[config.mk]
export PLATFORM = ihp-sg13g2
export DESIGN_NAME = inst_fetch_unit_flat
export DESIGN_NICKNAME = d
export VERILOG_FILES = /design/src/rtl/inst_fetch_unit_pkg.sv /design/src/rtl/inst_fetch_unit_if.sv /design/src/rtl/inst_fetch_unit_tick_prescaler.sv /design/src/rtl/inst_fetch_unit.sv /design/src/flat_wrapper.sv
export SDC_FILE = /design/constraint.sdc
export NUM_CORES = 1
export LEC_CHECK = 0
export BUFFER_PORTS_ARGS = -buffer_cell sg13g2_buf_2
export CAP_MARGIN = 20
export CORE_MARGIN = 20
export CORE_UTILIZATION = 57
export DETAILED_ROUTE_END_ITERATION = 16
export PLACE_DENSITY = 0.8
export SLEW_MARGIN = 20
export SYNTH_ARGS = -nofsm -noshare
export SYNTH_HDL_FRONTEND = slang
export SYNTH_HIERARCHICAL = 1
export SYNTH_SLANG_ARGS = --single-unit
[constraint.sdc]
create_clock -name clk -period 2 [get_ports clk]
set_input_delay 0.4 -clock clk [delete_from_list [all_inputs] [get_ports clk]]
set_output_delay 0.4 -clock clk [all_outputs]
set_load 0.02 [all_outputs]
[src/rtl/inst_fetch_unit_pkg.sv]
// Shared definitions for the instruction-fetch front end: pacing modes,
// FSM state encoding and the trigger qualification helper.
package fetch_pkg;

    localparam logic [1:0] MODE_HALT = 2'b00;
    localparam logic [1:0] MODE_RUN  = 2'b01;
    localparam logic [1:0] MODE_STEP = 2'b10;

    localparam int WORD_BYTES = 4;

    typedef enum logic [1:0] {
        S_IDLE = 2'd0,
        S_REQ  = 2'd1,
        S_WAIT = 2'd2,
        S_CAPT = 2'd3
    } fetch_state_t;

    // Reserved mode 2'b11 falls through to "no trigger", i.e. behaves as halt.
    function automatic logic fetch_trigger(
        input logic [1:0] mode,
        input logic       tick,
        input logic       step_rise
    );
        return ((mode == MODE_RUN) && tick) || ((mode == MODE_STEP) && step_rise);
    endfunction

endpackage

[src/rtl/inst_fetch_unit_if.sv]
// Synchronous-read instruction memory port: the fetch unit issues a one-cycle
// read enable with a word address and samples read data MEM_LAT cycles later.
interface inst_fetch_unit_if #(
    parameter int ADDR_W = 32
) ();

    logic              imem_ce;
    logic [ADDR_W-3:0] imem_addr;
    logic [31:0]       imem_rdata;

    modport master (
        output imem_ce,
        output imem_addr,
        input  imem_rdata
    );

    modport slave (
        input  imem_ce,
        input  imem_addr,
        output imem_rdata
    );

endinterface

[src/rtl/inst_fetch_unit_tick_prescaler.sv]
// Clock-enable prescaler: one-cycle tick every DIV_MAX enabled cycles.
// Disabling holds the count at zero so re-enabling always starts a full period.
module tick_prescaler #(
    parameter int DIV_W   = 27,
    parameter int DIV_MAX = 100_000_000
) (
    input  logic clk,
    input  logic rst,
    input  logic en,
    output logic tick
);

    localparam logic [DIV_W-1:0] LAST = DIV_W'(DIV_MAX - 1);

    logic [DIV_W-1:0] count_reg;

    always_ff @(posedge clk) begin
        if (rst || !en) begin
            count_reg <= '0;
        end else if (count_reg == LAST) begin
            count_reg <= '0;
        end else begin
            count_reg <= count_reg + 1'b1;
        end
    end

    assign tick = en && (count_reg == LAST);

endmodule

[src/rtl/inst_fetch_unit.sv]
// Instruction-fetch front end: owns the PC, sequences one synchronous memory
// read per trigger (free-run tick or step edge) and applies branch/jump redirects.
module inst_fetch_unit
    import fetch_pkg::*;
#(
    parameter int               ADDR_W   = 32,
    parameter logic [ADDR_W-1:0] RESET_PC = '0,
    parameter int               DIV_W    = 27,
    parameter int               DIV_MAX  = 100_000_000,
    parameter int               MEM_LAT  = 1,
    parameter int               CNT_W    = 32
) (
    input  logic                clk,
    input  logic                rst,
    input  logic [1:0]          mode,
    input  logic                step,
    input  logic                redirect_valid,
    input  logic [ADDR_W-1:0]   redirect_pc,
    inst_fetch_unit_if.master   imem,
    output logic [ADDR_W-1:0]   pc,
    output logic [31:0]         inst,
    output logic                inst_valid,
    output logic                busy,
    output logic [CNT_W-1:0]    fetch_count
);

    localparam logic [1:0]        LAT_LOAD   = 2'(MEM_LAT - 1);
    localparam logic [ADDR_W-1:0] ALIGN_MASK = ~ADDR_W'(WORD_BYTES - 1);
    localparam logic [ADDR_W-1:0] ADDR_STEP  = ADDR_W'(WORD_BYTES);
    localparam bit                HAS_WAIT   = (MEM_LAT > 1);

    fetch_state_t      state_reg;
    logic [1:0]        lat_reg;
    logic [ADDR_W-1:0] fetch_addr_reg;
    logic [ADDR_W-1:0] pc_reg;
    logic [31:0]       inst_reg;
    logic              inst_valid_reg;
    logic              ce_reg;
    logic              busy_reg;
    logic [CNT_W-1:0]  fetch_count_reg;
    logic              pend_valid_reg;
    logic [ADDR_W-1:0] pend_pc_reg;
    logic              step_q_reg;

    logic              tick;
    logic              step_rise;
    logic              trigger;
    logic [ADDR_W-1:0] redirect_aligned;
    logic [ADDR_W-1:0] addr_next;

    tick_prescaler #(
        .DIV_W   (DIV_W),
        .DIV_MAX (DIV_MAX)
    ) u_prescaler (
        .clk  (clk),
        .rst  (rst),
        .en   (mode == MODE_RUN),
        .tick (tick)
    );

    assign step_rise        = step && !step_q_reg;
    assign trigger          = fetch_trigger(mode, tick, step_rise);
    assign redirect_aligned = redirect_pc & ALIGN_MASK;

    // A redirect arriving in the capture cycle itself outranks an older pending one.
    always_comb begin
        addr_next = fetch_addr_reg + ADDR_STEP;
        if (redirect_valid) begin
            addr_next = redirect_aligned;
        end else if (pend_valid_reg) begin
            addr_next = pend_pc_reg;
        end
    end

    always_ff @(posedge clk) begin
        if (rst) begin
            state_reg       <= S_IDLE;
            lat_reg         <= '0;
            fetch_addr_reg  <= RESET_PC;
            pc_reg          <= RESET_PC;
            inst_reg        <= '0;
            inst_valid_reg  <= 1'b0;
            ce_reg          <= 1'b0;
            busy_reg        <= 1'b0;
            fetch_count_reg <= '0;
            pend_valid_reg  <= 1'b0;
            pend_pc_reg     <= '0;
            step_q_reg      <= 1'b0;
        end else begin
            step_q_reg     <= step;
            inst_valid_reg <= 1'b0;
            ce_reg         <= 1'b0;

            if (redirect_valid && (state_reg != S_CAPT)) begin
                pend_valid_reg <= 1'b1;
                pend_pc_reg    <= redirect_aligned;
            end

            case (state_reg)
                S_IDLE: begin
                    if (trigger) begin
                        state_reg <= S_REQ;
                        ce_reg    <= 1'b1;
                        busy_reg  <= 1'b1;
                    end
                end
                S_REQ: begin
                    lat_reg   <= LAT_LOAD;
                    state_reg <= HAS_WAIT ? S_WAIT : S_CAPT;
                end
                S_WAIT: begin
                    // Leaving when the count reaches zero keeps WAIT at MEM_LAT-1 cycles.
                    lat_reg <= lat_reg - 2'd1;
                    if (lat_reg == 2'd1) begin
                        state_reg <= S_CAPT;
                    end
                end
                S_CAPT: begin
                    inst_reg        <= imem.imem_rdata;
                    pc_reg          <= fetch_addr_reg;
                    inst_valid_reg  <= 1'b1;
                    fetch_count_reg <= fetch_count_reg + 1'b1;
                    fetch_addr_reg  <= addr_next;
                    pend_valid_reg  <= 1'b0;
                    busy_reg        <= 1'b0;
                    state_reg       <= S_IDLE;
                end
                default: begin
                    state_reg <= S_IDLE;
                end
            endcase
        end
    end

    // fetch_addr only moves in CAPT, so the issued word address stays stable.
    assign imem.imem_ce   = ce_reg;
    assign imem.imem_addr = fetch_addr_reg[ADDR_W-1:2];

    assign pc          = pc_reg;
    assign inst        = inst_reg;
    assign inst_valid  = inst_valid_reg;
    assign busy        = busy_reg;
    assign fetch_count = fetch_count_reg;

endmodule

[src/flat_wrapper.sv]
// flat-port wrapper written by rule: the top's interface ports become plain ports
module inst_fetch_unit_flat import fetch_pkg::*;
#(
    parameter int               ADDR_W   = 32,
    parameter logic [ADDR_W-1:0] RESET_PC = '0,
    parameter int               DIV_W    = 27,
    parameter int               DIV_MAX  = 100_000_000,
    parameter int               MEM_LAT  = 1,
    parameter int               CNT_W    = 32
)
  (clk, rst, mode, step, redirect_valid, redirect_pc, pc, inst, inst_valid, busy, fetch_count, imem_imem_ce, imem_imem_addr, imem_imem_rdata);
  inst_fetch_unit_if #(.ADDR_W(ADDR_W)) imem_i ();
  input  logic clk;
  input  logic rst;
  input  logic [1:0] mode;
  input  logic step;
  input  logic redirect_valid;
  input  logic [ADDR_W-1:0] redirect_pc;
  output logic [ADDR_W-1:0] pc;
  output logic [31:0] inst;
  output logic inst_valid;
  output logic busy;
  output logic [CNT_W-1:0] fetch_count;
  output wire logic [$bits(imem_i.imem_ce)-1:0] imem_imem_ce;
  output wire logic [$bits(imem_i.imem_addr)-1:0] imem_imem_addr;
  input wire logic [$bits(imem_i.imem_rdata)-1:0] imem_imem_rdata;
  assign imem_imem_ce = imem_i.imem_ce;
  assign imem_imem_addr = imem_i.imem_addr;
  assign imem_i.imem_rdata = imem_imem_rdata;
  inst_fetch_unit #(.ADDR_W(ADDR_W), .RESET_PC(RESET_PC), .DIV_W(DIV_W), .DIV_MAX(DIV_MAX), .MEM_LAT(MEM_LAT), .CNT_W(CNT_W)) u_core (.clk(clk), .rst(rst), .mode(mode), .step(step), .redirect_valid(redirect_valid), .redirect_pc(redirect_pc), .imem(imem_i), .pc(pc), .inst(inst), .inst_valid(inst_valid), .busy(busy), .fetch_count(fetch_count));
endmodule
After elaboration in Yosys (flattened, before gate mapping)
Index checks and enable logic that the tools add are counted.

operators by class
  $add $sub $neg = 4
  eq/ne operators = 10
  multiplexer cells = 10
  bitwise gates (word level) = 1
  reduce and logical (&&, ||, !) cells = 17

operator list
  operator                                           count
  2-to-1 mux 32 bit                                  2
  adder 32 x 1 -> 32 bit (second input constant)     1
  adder 32 x 3 -> 32 bit (second input constant)     1
  adder 27 x 1 -> 27 bit (second input constant)     1
  == test 27 bit (second input constant)             1
  one-hot mux 2 bit (4 select lines)                 1
  == test 2 x 1 -> 1 bit (second input constant)     3
  == test 2 bit (second input constant)              3
  OR reduction 2 bit                                 3
  logical AND 1 bit                                  5
  2-to-1 mux 2 bit                                   2
  != test 2 x 1 -> 1 bit (second input constant)     2
  one-hot mux 2 bit (2 select lines)                 1
  AND reduction 2 bit                                2
  nonzero test 2 bit                                 2
  2-to-1 mux 1 bit                                   3
  zero test 1 bit                                    2
  zero test 2 bit                                    1
  logical OR 1 bit                                   2
  != test 2 bit (second input constant)              1
  one-hot mux 1 bit (2 select lines)                 1
  subtractor 2 x 1 -> 2 bit (second input constant)  1
  NOT 1 bit                                          1

word-level totals
  register bits = 194
  bits of input ports = 70
  output and inout port bits = 129
  logic and storage cells = 55

Logic depth before layout (Yosys ltp)
Gate-level depths: netlist (run 1).

  word-level depth = 6
  mapped depth = 9
  depth with buffers taken out = 8

Modules after synthesis
The synthesis (run 1) kept the hierarchy.

modules (own cells, without submodules)
  module           times used  cells an instance  area each (um2)  sequential area each (um2)
  inst_fetch_unit  1           986                15532.6          7985.2
  tick_prescaler   1           143                2543.8           1322.7

Worst setup path after synthesis (run 1)
Ideal clock, no wire load.

  path kind = register to register
  start = register u_core.fetch_addr_reg[3]
  end = register u_core.fetch_addr_reg[31]
  library setup time = 0.119 ns
  arrival = 1.228 ns
  data required time = 1.881 ns
  slack = 0.653 ns
  stages on the path, launching flop included = 10
  path buffers = 4
  period minus slack after synthesis = 1.347 ns
  path through = dfrbpq_1 > buf_8 > and4_1 > buf_4 > nand4_1 > buf_4 > or2_1 > buf_2 > or4_1 > nand3_1

between the ends
  word-level cells in the longest chain between the ends = 3

RTL lines
  element                 line                    source
  from (decl)             inst_fetch_unit.sv:34   logic [ADDR_W-1:0] fetch_addr_reg;
  from (signal assigned)  inst_fetch_unit.sv:123  fetch_addr_reg <= addr_next;
  adder 32 x 3 -> 32 bit  inst_fetch_unit.sv:67   addr_next = fetch_addr_reg + ADDR_STEP;
  2-to-1 mux 32 bit       inst_fetch_unit.sv:70   end else if (pend_valid_reg) begin
  2-to-1 mux 32 bit       inst_fetch_unit.sv:68   if (redirect_valid) begin

No other way between the ends.
A chain may end at the register's enable or synchronous reset.

Final worst setup path (run 1)
  start = register u_core.fetch_addr_reg[11]
  end = register u_core.fetch_addr_reg[22]

The elaborated chain is that of the path after synthesis.

==> results.toml, run 1 <==
[setup_path]
crit_buf_inv = 1
crit_chain = "and4_1 -> nand4_1 -> buf_1 -> nor4_2 -> mux2_1 -> a21oi_1"
cp-start-kind = "flop"
critPathMaxFanout = 6
reg2reg_from = "u_core/fetch_addr_reg[11]"
reg2reg_slack_ns = 0.40
path_class = "flop to flop"
cp_data_required_time_ns = 2.25
crit_arrival_ns = 1.85
slowest_stage = "nand4_1"
crit_family = "simple AND/OR/NAND/NOR gates"
reg2reg_depth = 6
endpoint_kind = "flop"
reg2reg_to = "u_core/fetch_addr_reg[22]"
slowest_delay_ns = 0.37

[sta]
layout_min_cycle_time_ns = 1.601
setup_tns_ns = 0
relSlewSlack_pct = 84.06
slew_viol_final = 0
drv_fanout = 1
worstMarginPinSlew_ns = 0.3998
finalSetupViolCount = 0
max_freq_ghz = 0.6245
finClkSkew_ns = 0.007395
fin_crit_sh_pct = 80.06
rsz0062_at_grt = "no"
hold_violations = 0

[final_layout]
n_fill_cell = 1456
drive_above_1_share_pct = 17.44
fin_area_mm2 = 0.02251
areaGrowthSynthToFinish_pct = 24.50
final_nets = 1635
antennaDiodeCount = 0

[global_routing]
grt_pass1_vias = 8938
grt_usage_pct = 10.35
antenna_found_initial = 0
grt_max_degree = 17
grt_overflow = 0
grt_pass1_wl_um = 58800

[place]
place_area_mm2 = 0.02099
dpl.hpwl_um = 29170
routabilityCongestion = 0.5539
portBuffers = 194

[cts]
numCtsBuffers = 49
clock_path_buffers = 3
cts_hold_buf = 0
clk_latency_ns = 0.37
cts_tree = "done"
clk_pin_slew_ns = 0.03
ctsResizeCount = 0
cts_num_sinks = 190
htree_levels = 5
cts_root_buf = "buf_8"
cts_setup_buffers = 0

[outcome]
violations = "max-fanout violations"
run_status = "finished, violations left"

[floorplan]
core_region_area_mm2 = 0.03088
tapCellCount = 0
io_pins = 199
die_w_um = 218.1
dieArea_mm2 = 0.04756
row_count = 46
start_util_pct = 58.54
die_y_um = 218.1

[power]
peakVddDrop_v = 0.01285
p_per_area_mw_per_mm2 = 402.1
total_power_mw = 9.050
p_leak_nw = 646.5

[route]
drc = 0
first_pass_iters = 5
antenna_left = 0
vias_per_cell = 5.686
routed_wl_um = 37350
avgRoutedWirePerCell_um = 23.87
drtIter0Drc = 507
num_vias = 8899

[logic_synthesis]
yosys.area.top_type_share_pct = 51.49
synth_commonest_cells = "241 x nand2_1, 190 x dfrbpq_1, 137 x a21oi_1"
syn_area_mm2 = 0.01808
synthCells = 1129
ys_seq_area_share_pct = 51.49
yosys.cell_count.top_type = "nand2_1"
ys.flop_type = "dfrbpq_1"
synth.distinct_cells = 38
ys_warn_count = 5
synth_area_leaders = "dfrbpq_1 51%, nand2_1 9.7%, a21oi_1 6.9%"
synth_top_area_cell = "dfrbpq_1"
ys_ff_latch = 190
synth_area_per_cell_um2 = 16.01

[worst_hold_path]
hold_class = "primary input to flop"
holdPathStages = 3
holdCritStartpoint = "imem_imem_rdata[2]"
hold_end = "u_core/inst[2]"

[job]
cap_violations = 0
-- placed cells by master (no fill, tap or decap) --
cell / count
a21o_1: 7
a21oi_1: 137
a21oi_2: 3
a221oi_1: 11
a22oi_1: 12
and2_1: 15
and3_1: 9
and3_2: 1
and4_1: 15
buf_1: 99
buf_16: 16
buf_2: 197
buf_8: 33
dfrbpq_1: 190
inv_1: 32
mux2_1: 11
nand2_1: 241
nand2_2: 1
nand2b_1: 13
nand3_1: 31
nand3b_1: 10
nand4_1: 27
nor2_1: 61
nor2_2: 13
nor2b_1: 18
nor3_1: 15
nor3_2: 3
nor4_1: 10
nor4_2: 5
o21ai_1: 65
or2_1: 13
or2_2: 1
or3_1: 9
or4_1: 8
tiehi: 190
tielo: 2
xnor2_1: 16
xor2_1: 25
-- worst max path at each step --
stage	startpoint	end	slack [ns]	cells past startpoint
global route	u_core/fetch_addr_reg[10]	u_core/fetch_addr_reg[22]	0.29	6
finish	u_core/fetch_addr_reg[11]	u_core/fetch_addr_reg[22]	0.40	6
global placement	rst	u_core/inst[4]	0.44	7
CTS	u_core/u_prescaler/count_reg[16]	u_core/u_prescaler/count_reg[18]	0.43	6
detailed placement	rst	u_core/inst[5]	0.41	7
floorplan	u_core/fetch_addr_reg[3]	u_core/fetch_addr_reg[31]	0.65	9
-- metrics by stage --
step | hold slack, ns | util, % | instances | worst slack (ns)
after global routing | 0.1732 | 72.88 | 1565 | 0.2897
after floorplan | 0.2764 | - | 1318 | 0.6530
final | 0.2006 | 72.88 | 1565 | 0.3987
after global placement | 0.2848 | 67.97 | 1514 | 0.4407
after detailed placement | 0.2895 | 67.97 | 1514 | 0.4098
after CTS | 0.1735 | 72.88 | 1565 | 0.4292
-- metal layers --
layer   global-route usage [%]  up-vias  routed length, um
Metal5                       0        -                 45
Metal3                   15.70      238              15630
Metal4                  0.2122        8               1363
Metal1                       -     4645                  -
Metal2                   26.72     4008              20310
-- layout make-up --
| class | instances | area (um^2) | area share [%] |
|---|---|---|---|
| clock buffer | 49 | 1504 | 6.683 |
| clock inverter | 2 | 10.89 | 0.04837 |
| inverter | 30 | 163.3 | 0.7256 |
| multi-input combinational | 806 | 7620 | 33.86 |
| sequential | 190 | 9308 | 41.36 |
| tie | 192 | 1393 | 6.192 |
| timing repair buffer | 296 | 2506 | 11.13 |
-- power by group --
group	switching (mW)	internal (mW)
Sequential	0.0219	5.20
Clock	1.14	2.38
Combinational	0.203	0.104
-- worst reg2reg max path, stage delays in order, from the launching register on --
cell      delay, ns
dfrbpq_1       0.24
and4_1         0.27
nand4_1        0.37
buf_1          0.21
nor4_2         0.11
mux2_1         0.20
a21oi_1        0.07
-- kinds of logic after synthesis --
| family | synth area share, % |
|---|---|
| multiplexers | 1.104 |
| AND/OR/NAND/NOR | 25.28 |
| buffers and inverters | 6.233 |
| other | 0.1204 |
| AO/OA/AOI/OAI | 12.47 |
| XOR/XNOR | 3.292 |
| flip-flops | 51.49 |
No activity file was read; power rests on OpenSTA's default activity.
==> run 2: changes to the inputs <==
CORE_UTILIZATION = 56   (was 57)
PLACE_DENSITY = 0.79   (was 0.8)
clock period = 1.62 ns   (was 2 ns; I/O delays follow)
==> results.toml, run 2 (same netlist as run 1, synthesis figures left out) <==
[cts]
cts_root_buf = "buf_8"
clk_pin_slew_ns = 0.03
numCtsBuffers = 49
htree_levels = 5
clock_path_buffers = 3
clk_latency_ns = 0.38
cts_hold_buf = 0
ctsResizeCount = 0
cts_tree = "done"
cts_num_sinks = 190

[place]
dpl.hpwl_um = 29930
place_area_mm2 = 0.02123
pre_cts_slack_ns = 0.1527
routabilityCongestion = 0.5556
portBuffers = 194

[global_routing]
grt_overflow = 0
antenna_found_initial = 0
grt_max_degree = 17
grt_usage_pct = 10.56
grt_pass1_vias = 8983
grt_pass1_wl_um = 59900

[setup_path]
critPathMaxFanout = 7
endpoint_kind = "flop"
cp-start-kind = "flop"
path_class = "flop to flop"
crit_arrival_ns = 1.73
cp_data_required_time_ns = 1.87

[sta]
finalSetupViolCount = 0
fin_crit_sh_pct = 91.60
setup_ws_ns = 0.1361
setup_tns_ns = 0
relSlewSlack_pct = 88.65
max_freq_ghz = 0.6739
layout_min_cycle_time_ns = 1.484
worstMarginPinSlew_ns = 0.2845
slew_viol_final = 0
drv_fanout = 1
finClkSkew_ns = 0.009495
hold_violations = 0

[final_layout]
n_fill_cell = 1479
mostFrequentLayoutCell = "nand2_1"
fin_util_pct = 73.09
final_cell_mix = "241 x nand2_1, 200 x buf_2, 190 x dfrbpq_1, 190 x tiehi, 137 x a21oi_1"
areaGrowthSynthToFinish_pct = 25.88
antennaDiodeCount = 0
fin_area_mm2 = 0.02275
drive_above_1_share_pct = 17.74
final_nets = 1660

[floorplan]
io_pins = 199
core_region_area_mm2 = 0.03113
dieArea_mm2 = 0.04825
start_util_pct = 58.07
die_y_um = 219.7
row_count = 46
die_w_um = 219.7
tapCellCount = 0

[route]
routed_wl_um = 38420
antenna_left = 0
vias_per_cell = 5.638
num_vias = 8965
avgRoutedWirePerCell_um = 24.16
drc = 0
first_pass_iters = 5
drtIter0Drc = 550

[power]
p_per_area_mw_per_mm2 = 493.5
peakVddDrop_v = 0.01030
p_switching_mw = 1.734
combPwrFrac_pct = 3.5
p_sw_share_pct = 15.45
power.share.clock_pct = 39.1
seqPwrFrac_pct = 57.4
p_leak_nw = 643.2
internal_power_mw = 9.493

[worst_hold_path]
hold_class = "primary input to flop"

[outcome]
run_status = "finished, violations left"
violations = "max-fanout violations"

[job]
cap_violations = 0
==> run 2: changes by cell type in the layout (fill, tap and decap cells not counted) <==
cell	previous run	this run
buf_1	99	115
buf_2	197	200
buf_8	33	35
buf_4	0	4
==> run 2: final timing paths <==
path	slack (ns)	startpoint	endpoint	cells after the start
setup reg to reg	0.14	u_core/fetch_addr_reg[12]	u_core/fetch_addr_reg[22]	7
setup / recovery	0.14	u_core/fetch_addr_reg[12]	u_core/fetch_addr_reg[22]	7
hold / removal	0.11	step	u_core/step_q_reg	2
hold reg to reg	0.29	u_core/pc[25]	u_core/pc[25]	2
==> run 2: repair_timing <==
item	CTS	global route
endpoints found under the hold margin	0	0
setup endpoints to repair	0	1
setup buffers	0	1
==> run 2: worst max-delay path, cell delays in order, from the launching register on <==
cell and delay [ns]:
dfrbpq_1 0.23, and4_1 0.25, nand4_1 0.19, buf_1 0.15, buf_1 0.15, nor4_2 0.13, mux2_1 0.19, a21oi_1 0.07
==> run 2: layout make-up <==
class	instances	area [um^2]	share of cell area, %
Clock buffer	49	1504	6.610
Inverter	30	163.3	0.7176
Clock inverter	2	10.89	0.04784
Tie cell	192	1393	6.124
Sequential cell	190	9308	40.91
Timing Repair Buffer	321	2754	12.10
Multi-Input combinational cell	806	7620	33.49
==> run 2: power groups by stage <==
stage               combinational, mW  clock [mW]  sequential, mW
floorplan                       0.234           0            6.50
CTS                             0.380        4.43            6.45
detailed placement              0.376           0            6.50
global placement                0.368           0            6.50
global route                    0.438        4.65            6.45
finish                          0.389        4.39            6.45
==> run 2: through the flow <==
stage	total power, mW	hold slack [ns]	instances
after floorplan	6.736	0.2764	1318
after global placement	6.870	0.2849	1538
after detailed placement	6.881	0.2896	1538
after CTS	11.26	0.08366	1589
after global routing	11.54	0.06276	1590
final	11.23	0.1148	1590
==> run 2: routing by layer <==
metal,vias to the layer above,GRT usage [%],wire [um]
Metal1,4690,-,-
Metal2,3999,27.92,21100
Metal3,271,15.46,15590
Metal4,5,0.2748,1693
Metal5,-,0,38
